<file path="src/rtl/uart_tx_fifo_if.sv">
// Write-side bus of uart_tx_fifo: data/strobe in, ready/level/overflow back.
interface uart_tx_fifo_if #(
    parameter int unsigned DATA_BITS  = 8,
    parameter int unsigned FIFO_DEPTH = 16
);
    localparam int unsigned LVL_W = $clog2(FIFO_DEPTH) + 1;

    logic [DATA_BITS-1:0] i_dat;
    logic                 i_write;
    logic                 o_ready;
    logic [LVL_W-1:0]     o_level;
    logic                 o_overflow;

    modport master (
        output i_dat, i_write,
        input  o_ready, o_level, o_overflow
    );

    modport slave (
        input  i_dat, i_write,
        output o_ready, o_level, o_overflow
    );
endinterface

</file>
<file path="src/rtl/uart_tx_fifo.sv">
// FIFO-fed serial transmitter: configurable width, runtime parity/stop/divisor,
// host RTS_n honoured only at frame boundaries.
module uart_tx_fifo #(
    parameter int unsigned DATA_BITS  = 8,
    parameter int unsigned FIFO_DEPTH = 16,
    parameter int unsigned DIV_WIDTH  = 16
) (
    input  logic                 i_clk,
    input  logic                 i_reset_n,
    input  logic [DIV_WIDTH-1:0] i_cycles_per_bit,
    input  logic [1:0]           i_parity_mode,
    input  logic                 i_two_stop,
    input  logic                 i_rts_n,
    output logic                 o_sout,
    output logic                 o_busy,
    uart_tx_fifo_if.slave        wr
);
    localparam int unsigned LVL_W = $clog2(FIFO_DEPTH) + 1;
    localparam int unsigned PTR_W = $clog2(FIFO_DEPTH);
    localparam int unsigned BIT_W = $clog2(DATA_BITS);

    typedef enum logic [2:0] {
        S_IDLE,
        S_START,
        S_DATA,
        S_PARITY,
        S_STOP
    } state_e;

    logic [DATA_BITS-1:0] mem [FIFO_DEPTH];
    logic [PTR_W-1:0]     wr_ptr_q, wr_ptr_d;
    logic [PTR_W-1:0]     rd_ptr_q, rd_ptr_d;
    logic [LVL_W-1:0]     level_q, level_d;
    logic                 overflow_q;

    state_e               state_q;
    logic [DIV_WIDTH-1:0] cnt_q;
    logic [DIV_WIDTH-1:0] div_q;
    logic [BIT_W-1:0]     bit_idx_q;
    logic [DATA_BITS-1:0] shift_q;
    logic                 parity_q;
    logic                 par_en_q;
    logic                 two_stop_q;
    logic                 stop2_q;
    logic                 sout_q;
    logic                 busy_q;

    logic                 full_c;
    logic                 push_c;
    logic                 pop_c;
    logic                 bit_end_c;
    logic                 frame_end_c;
    logic [DIV_WIDTH-1:0] div_eff_c;
    logic [DATA_BITS-1:0] rd_word_c;

    // Handshake, pop decision and FIFO bookkeeping
    always_comb begin
        full_c      = (level_q == LVL_W'(FIFO_DEPTH));
        push_c      = wr.i_write & ~full_c;
        bit_end_c   = (cnt_q == div_q - DIV_WIDTH'(1));
        frame_end_c = (state_q == S_STOP) && bit_end_c && (!two_stop_q || stop2_q);
        pop_c       = (level_q != '0) && !i_rts_n && ((state_q == S_IDLE) || frame_end_c);
        div_eff_c   = (i_cycles_per_bit < DIV_WIDTH'(2)) ? DIV_WIDTH'(2) : i_cycles_per_bit;
        rd_word_c   = mem[rd_ptr_q];

        wr_ptr_d = push_c ? wr_ptr_q + PTR_W'(1) : wr_ptr_q;
        rd_ptr_d = pop_c  ? rd_ptr_q + PTR_W'(1) : rd_ptr_q;
        level_d  = level_q;
        case ({push_c, pop_c})
            2'b10:   level_d = level_q + LVL_W'(1);
            2'b01:   level_d = level_q - LVL_W'(1);
            default: level_d = level_q;
        endcase
    end

    always_ff @(posedge i_clk) begin
        if (push_c) begin
            mem[wr_ptr_q] <= wr.i_dat;
        end
    end

    always_ff @(posedge i_clk) begin
        if (!i_reset_n) begin
            wr_ptr_q   <= '0;
            rd_ptr_q   <= '0;
            level_q    <= '0;
            overflow_q <= 1'b0;
        end else begin
            wr_ptr_q <= wr_ptr_d;
            rd_ptr_q <= rd_ptr_d;
            level_q  <= level_d;
            if (wr.i_write && full_c) begin
                overflow_q <= 1'b1;
            end
        end
    end

    // Frame sequencer; a pop (from IDLE or at stop end) launches the next start bit
    always_ff @(posedge i_clk) begin
        if (!i_reset_n) begin
            state_q    <= S_IDLE;
            cnt_q      <= '0;
            div_q      <= DIV_WIDTH'(2);
            bit_idx_q  <= '0;
            shift_q    <= '0;
            parity_q   <= 1'b0;
            par_en_q   <= 1'b0;
            two_stop_q <= 1'b0;
            stop2_q    <= 1'b0;
            sout_q     <= 1'b1;
            busy_q     <= 1'b0;
        end else if (pop_c) begin
            state_q    <= S_START;
            cnt_q      <= '0;
            div_q      <= div_eff_c;
            bit_idx_q  <= '0;
            shift_q    <= rd_word_c;
            parity_q   <= (^rd_word_c) ^ (i_parity_mode == 2'b10);
            par_en_q   <= (i_parity_mode == 2'b01) || (i_parity_mode == 2'b10);
            two_stop_q <= i_two_stop;
            stop2_q    <= 1'b0;
            sout_q     <= 1'b0;
            busy_q     <= 1'b1;
        end else begin
            case (state_q)
                S_IDLE: begin
                    sout_q <= 1'b1;
                    busy_q <= 1'b0;
                end
                S_START: begin
                    if (bit_end_c) begin
                        state_q   <= S_DATA;
                        cnt_q     <= '0;
                        bit_idx_q <= '0;
                        sout_q    <= shift_q[0];
                        shift_q   <= {1'b0, shift_q[DATA_BITS-1:1]};
                    end else begin
                        cnt_q <= cnt_q + DIV_WIDTH'(1);
                    end
                end
                S_DATA: begin
                    if (bit_end_c) begin
                        cnt_q <= '0;
                        if (bit_idx_q == BIT_W'(DATA_BITS - 1)) begin
                            if (par_en_q) begin
                                state_q <= S_PARITY;
                                sout_q  <= parity_q;
                            end else begin
                                state_q <= S_STOP;
                                stop2_q <= 1'b0;
                                sout_q  <= 1'b1;
                            end
                        end else begin
                            bit_idx_q <= bit_idx_q + BIT_W'(1);
                            sout_q    <= shift_q[0];
                            shift_q   <= {1'b0, shift_q[DATA_BITS-1:1]};
                        end
                    end else begin
                        cnt_q <= cnt_q + DIV_WIDTH'(1);
                    end
                end
                S_PARITY: begin
                    if (bit_end_c) begin
                        state_q <= S_STOP;
                        cnt_q   <= '0;
                        stop2_q <= 1'b0;
                        sout_q  <= 1'b1;
                    end else begin
                        cnt_q <= cnt_q + DIV_WIDTH'(1);
                    end
                end
                S_STOP: begin
                    if (bit_end_c) begin
                        cnt_q <= '0;
                        if (two_stop_q && !stop2_q) begin
                            stop2_q <= 1'b1;
                        end else begin
                            state_q <= S_IDLE;
                            busy_q  <= 1'b0;
                            sout_q  <= 1'b1;
                        end
                    end else begin
                        cnt_q <= cnt_q + DIV_WIDTH'(1);
                    end
                end
                default: begin
                    state_q <= S_IDLE;
                    sout_q  <= 1'b1;
                    busy_q  <= 1'b0;
                end
            endcase
        end
    end

    assign o_sout        = sout_q;
    assign o_busy        = busy_q;
    assign wr.o_ready    = ~full_c;
    assign wr.o_level    = level_q;
    assign wr.o_overflow = overflow_q;

endmodule

</file>
<file path="src/flat_wrapper.sv">
// flat-port wrapper written by rule: the top's interface ports become plain ports
module uart_tx_fifo_flat 
#(
    parameter int unsigned DATA_BITS  = 8,
    parameter int unsigned FIFO_DEPTH = 16,
    parameter int unsigned DIV_WIDTH  = 16
)
  (i_clk, i_reset_n, i_cycles_per_bit, i_parity_mode, i_two_stop, i_rts_n, o_sout, o_busy, wr_i_dat, wr_i_write, wr_o_ready, wr_o_level, wr_o_overflow);
  uart_tx_fifo_if #(.DATA_BITS(DATA_BITS), .FIFO_DEPTH(FIFO_DEPTH)) wr_i ();
  input  logic i_clk;
  input  logic i_reset_n;
  input  logic [DIV_WIDTH-1:0] i_cycles_per_bit;
  input  logic [1:0] i_parity_mode;
  input  logic i_two_stop;
  input  logic i_rts_n;
  output logic o_sout;
  output logic o_busy;
  input wire logic [$bits(wr_i.i_dat)-1:0] wr_i_dat;
  input wire logic [$bits(wr_i.i_write)-1:0] wr_i_write;
  output wire logic [$bits(wr_i.o_ready)-1:0] wr_o_ready;
  output wire logic [$bits(wr_i.o_level)-1:0] wr_o_level;
  output wire logic [$bits(wr_i.o_overflow)-1:0] wr_o_overflow;
  assign wr_i.i_dat = wr_i_dat;
  assign wr_i.i_write = wr_i_write;
  assign wr_o_ready = wr_i.o_ready;
  assign wr_o_level = wr_i.o_level;
  assign wr_o_overflow = wr_i.o_overflow;
  uart_tx_fifo #(.DATA_BITS(DATA_BITS), .FIFO_DEPTH(FIFO_DEPTH), .DIV_WIDTH(DIV_WIDTH)) u_core (.i_clk(i_clk), .i_reset_n(i_reset_n), .i_cycles_per_bit(i_cycles_per_bit), .i_parity_mode(i_parity_mode), .i_two_stop(i_two_stop), .i_rts_n(i_rts_n), .o_sout(o_sout), .o_busy(o_busy), .wr(wr_i));
endmodule
</file>
<file path="config.mk">
export PLATFORM = ihp-sg13g2
export DESIGN_NAME = uart_tx_fifo_flat
export DESIGN_NICKNAME = d
export VERILOG_FILES = /design/src/rtl/uart_tx_fifo_if.sv /design/src/rtl/uart_tx_fifo.sv /design/src/flat_wrapper.sv
export SDC_FILE = /design/constraint.sdc
export NUM_CORES = 1
export LEC_CHECK = 0
export ABC_AREA = 1
export BUFFER_PORTS_ARGS = -buffer_cell sg13g2_buf_2
export CAP_MARGIN = 20
export CORE_AREA = 18 18 233 236
export DETAILED_ROUTE_END_ITERATION = 8
export DIE_AREA = 0 0 251 254
export GPL_TIMING_DRIVEN = 1
export MAX_ROUTING_LAYER = Metal4
export PLACE_DENSITY = 0.56
export RECOVER_POWER = 25
export SLEW_MARGIN = 20
export SYNTH_ARGS = -nofsm -noshare
export SYNTH_HDL_FRONTEND = slang
export SYNTH_SLANG_ARGS = --single-unit
</file>
<file path="constraint.sdc">
create_clock -name i_clk -period 3.8 [get_ports i_clk]
set_input_delay 0 -clock i_clk [delete_from_list [all_inputs] [get_ports i_clk]]
set_output_delay 0 -clock i_clk [all_outputs]
set_load 0.05 [all_outputs]
</file>
==> results of run 1 <==
## cell usage after synthesis, types with 11 or more instances
cell type,count,area (um^2)
nand2_2,13,142
xnor2_1,22,319
dfrbpq_1,198,9700
a21oi_1,145,1320
inv_1,122,664
nor2_1,128,929
o21ai_1,150,1360
nand2_1,182,1320
nor3_1,28,254
buf_1,66,479
nand3_1,80,726
nor2b_1,11,99.8
nor3_2,11,180
## state kept, by name, summed over array words and instances (netlist names), 3 cells and up, named ones only
signal	flops
u_core.div_q	16
u_core.shift_q	8
u_core.wr_ptr_q	4
u_core.wr.o_level	5
u_core.rd_ptr_q	4
u_core.cnt_q	16
u_core.mem	128
u_core.state_q	3
u_core.bit_idx_q	3
## cells by family (layout without fill, tap and decap cells)
kind of cell              Yosys count  after routing  share of synthesized area [%]
other                               1            198                         0.0396
buffers and inverters             201            349                           7.20
and+or+nand+nor                   490            490                           22.1
xor gates and xnor gates           25             25                           1.98
AOI/OAI and AO/OA                 310            310                           15.7
DFF                               198            198                           53.0
## power groups by stage
stage | clock [W] | sequential [W] | combinational (W)
after floorplan | 0 | 0.00349 | 0.00109
after global placement | 0 | 0.00348 | 0.00145
after detailed placement | 0 | 0.00349 | 0.00147
after CTS | 0.00193 | 0.00346 | 0.00152
after global routing | 0.00202 | 0.00349 | 0.00170
final | 0.00190 | 0.00346 | 0.00150
## stage by stage
stage	cell area (um^2)	total power (W)	util, %	instances	hold slack [ps]
floorplan	19700	0.00458	-	1422	99.4
global placement	20100	0.00493	43.6	1476	179
detailed placement	20100	0.00496	43.6	1476	181
CTS	22300	0.00691	48.3	1570	117
global route	22300	0.00721	48.2	1570	143
finish	22300	0.00686	48.2	1570	118
## worst paths after layout
kind                   endpoint  slack [ps]  cells past startpoint                from
max             u_core.div_q[5]         660                     20     u_core.div_q[1]
min             u_core.parity_q         120                      6    i_parity_mode[0]
max reg2reg     u_core.div_q[5]         660                     20     u_core.div_q[1]
min reg2reg  u_core.rd_ptr_q[3]         280                      1  u_core.rd_ptr_q[3]
## tightest hold or removal path, cell delays in order
cell and delay (ps):
buf_2 60, nand2b_1 90, xnor2_1 90, xnor2_1 80, o21ai_1 100, a21oi_1 40
## layer usage
metal   routed length, um  track usage (%)
Metal5                  0                -
Metal4                533           0.0870
Metal3              16800             13.3
Metal2              17800             16.6
## cell type report
cell class / instances / area, um^2
Tie cell: 198 / 1440
Multi-Input combinational cell: 825 / 7290
Clock buffer: 49 / 1500
Inverter: 126 / 704
Timing Repair Buffer: 168 / 1630
Fill cell: 2733 / 23900
Clock inverter: 6 / 32.7
Sequential cell: 198 / 9700
==> results.md, run 1 <==
- Max stage delay on crit path: around 400 ps
- Routed WL per cell: ~22 um
- First-pass GRT wire length: 56,300 um
- Vias in the first global route: roughly 9.1k
- Final setup viols: 0
- Leak pwr: between 1500 and 2000 nW
- Setup crit end kind: flop
- Mean Syn Cell Area: 15.0 um^2
- Commonest cells after routing, fill and taps aside: dfrbpq_1, tiehi, nand2_1
- Mapped Area: 18,300 um^2
- # H-tree levels: 5
- Final worst slack: 661 ps
- RSZ-0062 raised after global routing: no
- Pins over their fanout limit: 1
- Status: finished with violations
- Setup bufs post-CTS: 0
- Row count: 57
- Max-slew headroom: 79.5%
- Part of the cycle the worst path needs: 82.6%
- Die Wd: 251 um
- HP Class: in2reg
- Share of post-route cells with drive strength above 1: 7.58%
- Post-synthesis sequential area ratio: 53.0%
- Pin slew with the least headroom to its limit: 514 ps
- RD Place Congestion: 0.573
- Total grt overflow: 0
- Clock Power Share: ~28%
- Chip Height: 254 um
- Starting Density: about two fifths
- Switching share of total power: 25.2%
- Total Routing Usage GR: about a tenth
- Gate Count Post-Synth: 1,225
- Pre-CTS setup slack: 1000 ps
- Peak supply drop: 6270 uV
- CP max-delay cell: dlygate4sd3_1
- Via count: 8,577
- Largest net degree at the start of global routing: 17
- Synth Register Bits: 198
- Core Box Area: 46,200 um^2
- CP most frequent cell: nand2_2
- Post-cts resize count: 0
- Die ar.: 63,800 um^2
- CTS sink cnt: between 150 and 200
- Hold-fix buffers, CTS: 39
- Critical Path RT: 4050 ps
- Tmin final: 3140 ps
- Failing checks: max-fanout violations
- Flop pwr share: 50.5%
- Int Power: 0.00513 W
- CTS tree: done
- F_max: between 0.3 and 0.4 GHz
- Clock Skew: 6.83 ps
- Vias per inst: 5.46
- NetSw: 0.00173 W
- Pins Over Slew Limit: 0
- Ports: 40
- Final ANT Viol Nets: 0
- Crit-path cells: nor2_2, nand4_1, nor3_2, nand4_1, nor3_2, nand3_1, nor2_1, nand2_1, nand2_2, nand2_2, nor2b_2, nand3_1, nand2_2, nand2_2, buf_1, buf_1, buf_1, o21ai_1, dlygate4sd3_1, a21oi_1
- Worst path bufs/invs: 4
- DRT Pass-1 Iters: 4
- Max FO, Critical Path: 8
- CP Class: reg2reg
- Final net count: 1,597
- CP Data Arrival Time: ~3400 ps
- Primary FF master, synth: dfrbpq_1
- HPWL Detailed: around 27,000 um
- Setup TNS: 0 ps
- Crit path max-delay family: simple AND/OR/NAND/NOR gates
- Area Overhead vs Synth: 21.7%
- Max_cap viols: 0
- Clk buf depth: 3
- Reg clk slew, reported paths: 30 ps
- Synthesis Warnings: 1
- Logic gate share of total power: 21.9%
- Worst setup SP type: flop
- Port-buffer cells: 39
- First DRT Iteration DRCs: roughly 330
- Distinct cell type count after synthesis: 33
- Antenna violations before repair: 0
- N_diodes: 0
- Tapcells: 0
- DRT Wirelength: 35,100 um
- Fin. Hold Viols: 0
- DRC Markers: 0
- Total CTS buffers: 49
- Insertion delay to the later sink of the worst-skew pair: roughly 370 ps
- PD cells: 308 nW/um^2
- Root Driver: buf_8
(Power assumes the default switching activity.)
==> run 2, diff against run 1 <==
Clock period 3.8 ns to 3.1 ns, I/O delays scaled along.
==> run 2 against run 1 <==
The flow still finishes with violations (max-fanout violations). Register-to-register slack worse by 400 ps. Sequential power up 23%. Clock power up 24%. Sequential share of layout area up 0.074 points. Combinational power up 21%. Clock skew up 7.4 ps. Fmax up 11%. Wire length down 1.1%. Critical endpoint is now u_core.div_q[3]. Total power up 22%. Critical path type unchanged.
==> results.md, run 2 (synthesized netlist as in run 1, its figures left out) <==
- Total grt overflow: 0
- Total CTS buffers: a little under 50
- Crit. Startpoint: u_core.div_q[1]
- Pre-CTS setup slack: 332 ps
- Row count: 57
- Ports: 40
- Leak pwr: 1580 nW
- Max FO, Critical Path: 8
- PD cells: 377 nW/um^2
- CP Data Arrival Time: slightly above 3000 ps
- Final worst slack: between 200 and 300 ps
- DRT Pass-1 Iters: 4
- Setup crit end kind: flop
- Power consumption: roughly 0.0084 W
- Share of post-route cells with drive strength above 1: between 7 and 8%
- Max_cap viols: 0
- Antenna violations before repair: 0
- Pins over their fanout limit: 1
- Final net count: 1,600
- CTS tree: done
- Crit-path cells: nor2_2, nand4_1, nor3_2, nand4_1, buf_2, nor3_2, nand3_1, nand2_1, nand2_1, nand2_2, nor2b_2, nand3_1, nand2_2, nand2_2, buf_4, buf_2, buf_2, o21ai_1, dlygate4sd3_1, a21oi_1
- Worst setup SP type: flop
- F_max: between 0.3 and 0.4 GHz
- Vias per inst: 5.45
- Insertion delay to the later sink of the worst-skew pair: 380 ps
- Hold_sp: i_cycles_per_bit[3]
- Core Box Area: 46,200 um^2
- Max stage delay on crit path: 380 ps
- Biggest regs: u_core.mem x128, u_core.cnt_q x16, u_core.div_q x16
- Part of the cycle the worst path needs: between 90% and 100%
- Root Driver: buf_8
- # H-tree levels: 5
- Vias in the first global route: 8,910
- Total Routing Usage GR: 10.2%
- Pins Over Slew Limit: 0
- HPWL Detailed: 26,500 um
- Clock Skew: 14.3 ps
- Max reg flops: approximately 130
- Chip Height: 254 um
- Largest net degree at the start of global routing: 17
- Commonest cells after routing, fill and taps aside: dfrbpq_1, tiehi, nand2_1
- Biggest register: u_core.mem
- N_diodes: 0
- CTS sink cnt: 198
- Worst flop-to-flop path startpoint: u_core.div_q[1]
- Die ar.: about 64,000 um^2
- Tapcells: 0
- First DRT Iteration DRCs: between 400 and 500
- Die Wd: about 250 um
- Routed WL per cell: 22.1 um
- # fillers: 2,834
- Fin. Hold Viols: 0
- Starting Density: 39.6%
- CP max-delay cell: dlygate4sd3_1
- Pin slew with the least headroom to its limit: 489 ps
- RD Place Congestion: 0.585
- DRT Wirelength: 34,800 um
- Max-slew headroom: around four fifths
- Worst path bufs/invs: 5
- Clk buf depth: 3
- HP Class: in2reg
- Tmin final: 2840 ps
- First-pass GRT wire length: ~56,000 um
- Final ANT Viol Nets: 0
- Failing checks: max-fanout violations
- Status: finished with violations
- Critical Path RT: between 3000 and 4000 ps
- Final setup viols: 0
- Area Overhead vs Synth: 21.5%
- Crit path max-delay family: simple AND/OR/NAND/NOR gates
- Via count: approximately 8.6k
- DRC Markers: 0
- Port-buffer cells: 39
- Reg clk slew, reported paths: roughly 30 ps
- CP Class: reg2reg
- Peak supply drop: 12,200 uV
==> run 2: per-layer routing <==
layer	global-route usage, %	vias up	routed length (um)
Metal5	-	-	0
Metal3	12.8	83	16300
Metal4	0.0268	0	487
Metal1	-	4686	-
Metal2	17.1	3796	17900
==> run 2: power by group <==
group          switching, W  internal [W]
Combinational       0.00113      0.000680
Sequential         0.000178       0.00406
Clock              0.000806       0.00154
==> run 2: area by class of cell <==
cell class / count / area [um^2] / share of cell area (%)
clock buffers: 49 / 1500 / 6.76
inverters: 126 / 704 / 3.16
repair buffers: 171 / 1590 / 7.14
tie cells: 198 / 1440 / 6.46
clock inverters: 6 / 32.7 / 0.147
flip-flops and latches: 198 / 9700 / 43.6
multi-input cells: 825 / 7290 / 32.7
==> run 2: path summary, 6_finish.rpt <==
path | cells past startpoint | endpoint | slack [ps]
max | 20 | u_core.div_q[3] | 260
min | 5 | u_core.div_q[1] | 50
max reg2reg | 20 | u_core.div_q[3] | 260
min reg2reg | 1 | u_core.rd_ptr_q[3] | 280
==> run 2: repair_timing <==
item | CTS | global route
setup buffers | 0 | 9
gates resized for setup | 0 | 4
setup endpoints to repair | 0 | 25
hold endpoints to repair | 93 | 1
hold buffers | 30 | 1
==> run 2: tightest hold or removal path: stages <==
cell and delay (ps):
buf_2 70, nor4_1 40, and4_1 110, nor3_1 90
a22oi_1 90
==> run 2: metrics by stage <==
step                      cell area (um^2)  hold WS [ps]  std cells  setup TNS [ps]  utilization, %
after CTS                            22200          5.68       1563               0            48.0
after floorplan                      19700          99.4       1422               0               -
after global placement               20200           180       1478               0            43.6
after detailed placement             20200           185       1478               0            43.6
after global routing                 22300          41.9       1573           -45.1            48.1
final                                22300          51.9       1573               0            48.1
==> run 3, diff against run 2 <==
Settings changed: MAX_ROUTING_LAYER Metal4 to default, RECOVER_POWER 25 to 100.
==> run 3 against run 2 <==
First-iteration DRC count fell by 14%. Non-clock buffer count did not move. Die area did not move. Largest cell class unchanged. Combinational power barely moved. Worst hold slack improved by 1.6 ps. Via count barely moved. The flow still finishes with violations (max-fanout violations). Global-route usage fell by 2.8 points.
==> results.md, run 3 (synthesized netlist as in run 1, its figures left out) <==
- Status: finished with violations
- Failing checks: max-fanout violations
- Inst Count DP: 1,478
- Ports: 40
- Total Routing Usage GR: 7.39%
- Critical Path RT: 3360 ps
- Reg clk slew, reported paths: 30 ps
- Row count: 57
- DRC Markers: 0
- Via count: roughly 8.6k
- DRT Wirelength: 34,800 um
- Post-Layout Cell Count: 1,573
- Hold_sp: i_cycles_per_bit[3]
- Setup crit end kind: flop
- Reg2Reg Setup Slack: 270 ps
- Routed WL per cell: 22.1 um
- Leak pwr: 1580 nW
- Die ar.: 63,800 um^2
- First-pass GRT wire length: 55,800 um
- Layout Utilization: 48.1%
- CTS tree: done
- Clock Power Share: 27.9%
- Area Overhead vs Synth: 21.5%
- CTS sink cnt: roughly 200
- Worst r2r path cells: 20
- # fillers: ~2.8k
- Root Driver: buf_8
- HP Class: in2reg
- Max reg flops: between 100 and 150
- NetSw: 0.00211 W
- CP Class: reg2reg
- Switching share of total power: 25.2%
- Vias in the first global route: 8,838
- First DRT Iteration DRCs: 388
- PD cells: ~380 nW/um^2
- Pins over their fanout limit: 1
- Worst Hold End: u_core.div_q[1]
- Biggest regs: u_core.mem x128, u_core.cnt_q x16, u_core.div_q x16
- WHS: 53.5 ps
- Share of post-route cells with drive strength above 1: under 10%
- Max FO, Critical Path: 8
- Peak supply drop: 12,100 uV
- Max_cap viols: 0
- Final setup viols: 0
- Clock Skew: 15.5 ps
- Starting Density: 39.6%
- Core Box Area: ~46,000 um^2
- Logic gate share of total power: 21.6%
- Total grt overflow: 0
- Largest net degree at the start of global routing: 17
- Antenna violations before repair: 0
- Die Wd: 251 um
- Final ANT Viol Nets: 0
- Worst Hold Depth: 5
- Flop pwr share: 50.5%
- F_max: ~0.35 GHz
- Power consumption: 0.00840 W
- # H-tree levels: 5
- Int Power: between 0.006 and 0.007 W
- DRT Pass-1 Iters: 5
- Fin. Hold Viols: 0
- Reg-to-reg endpoint: u_core.div_q[3]
- Worst setup SP type: flop
- Biggest register: u_core.mem
- Pins Over Slew Limit: 0
- Vias per inst: 5.44
- Clk buf depth: 3
- Final net count: 1,600
- HPWL Detailed: ~26,000 um
- Pin slew with the least headroom to its limit: roughly 480 ps
- Worst flop-to-flop path startpoint: u_core.div_q[1]
- Insertion delay to the later sink of the worst-skew pair: 380 ps
- Total CTS buffers: 49
- Setup TNS: 0 ps
- Tmin final: 2830 ps
- CP Data Arrival Time: between 3000 and 4000 ps
- Part of the cycle the worst path needs: 91.4%
- Port-buffer cells: 39
- Commonest cells after routing, fill and taps aside: dfrbpq_1, tiehi, nand2_1
- Max-slew headroom: 80.7%
- Chip Height: 254 um
- N_diodes: 0
- Tapcells: 0
- RD Place Congestion: roughly 0.48
run 3: layout make-up:
class | instances | area, um^2 | share of cell area (%)
tie | 198 | 1440 | 6.46
clock buffer | 49 | 1500 | 6.76
multi-input combinational | 825 | 7290 | 32.7
clock inverter | 6 | 32.7 | 0.147
inverter | 126 | 704 | 3.16
timing repair buffer | 171 | 1590 | 7.14
sequential | 198 | 9700 | 43.6
run 3: power by group through the flow:
| stage | Clock, W | Sequential, W | Combinational, W |
|---|---|---|---|
| floorplan | 0 | 0.00427 | 0.00133 |
| detailed placement | 0 | 0.00428 | 0.00178 |
| CTS | 0.00238 | 0.00425 | 0.00181 |
| global route | 0.00248 | 0.00428 | 0.00207 |
| global placement | 0 | 0.00427 | 0.00177 |
| finish | 0.00235 | 0.00424 | 0.00181 |
run 3: critical path, stage by stage, from the launching register on:
cell and delay (ps):
dfrbpq_1 220, nor2_2 80, nand4_1 180, nor3_2 160, nand4_1 140, buf_2 110
nor3_2 190, nand3_1 160, nand2_1 80, nand2_1 70, nand2_2 40, nor2b_2 120
nand3_1 100, nand2_2 60, nand2_2 100, buf_4 130, buf_2 130, buf_2 140
o21ai_1 90, dlygate4sd3_1 380, a21oi_1 30
run 3: through the flow:
step,cell area (um^2),setup WS (ps)
floorplan,19700,922
global route,22300,-45.7
detailed placement,20200,332
CTS,22200,86.0
finish,22300,267
global placement,20200,407
run 3: per-layer routing:
metal	vias to the layer above	wire length, um	track usage (%)
Metal1	4680	-	-
Metal2	3781	18000	17.1
Metal3	97	16300	12.8
Metal4	2	480	0.0268
Metal5	-	4	0
run 3: how the worst max path moves through the flow:
stage                                      end  slack [ps]             from  cells past startpoint
after floorplan           u_core.wr.o_level[4]         920  u_core.div_q[0]                     21
after global placement    u_core.wr.o_level[1]         410  u_core.div_q[1]                     21
after detailed placement  u_core.wr.o_level[3]         330  u_core.div_q[1]                     21
after CTS                      u_core.div_q[3]          90  u_core.div_q[1]                     20
after global routing           u_core.div_q[3]         -50  u_core.div_q[1]                     20
final                          u_core.div_q[3]         270  u_core.div_q[1]                     20
run 3: timing repair:
action	4_1_cts	5_1_grt
setup endpoints to repair	0	24
hold buffers	30	1
resized for setup	0	4
endpoints found under the hold margin	93	1
setup buffers	0	9
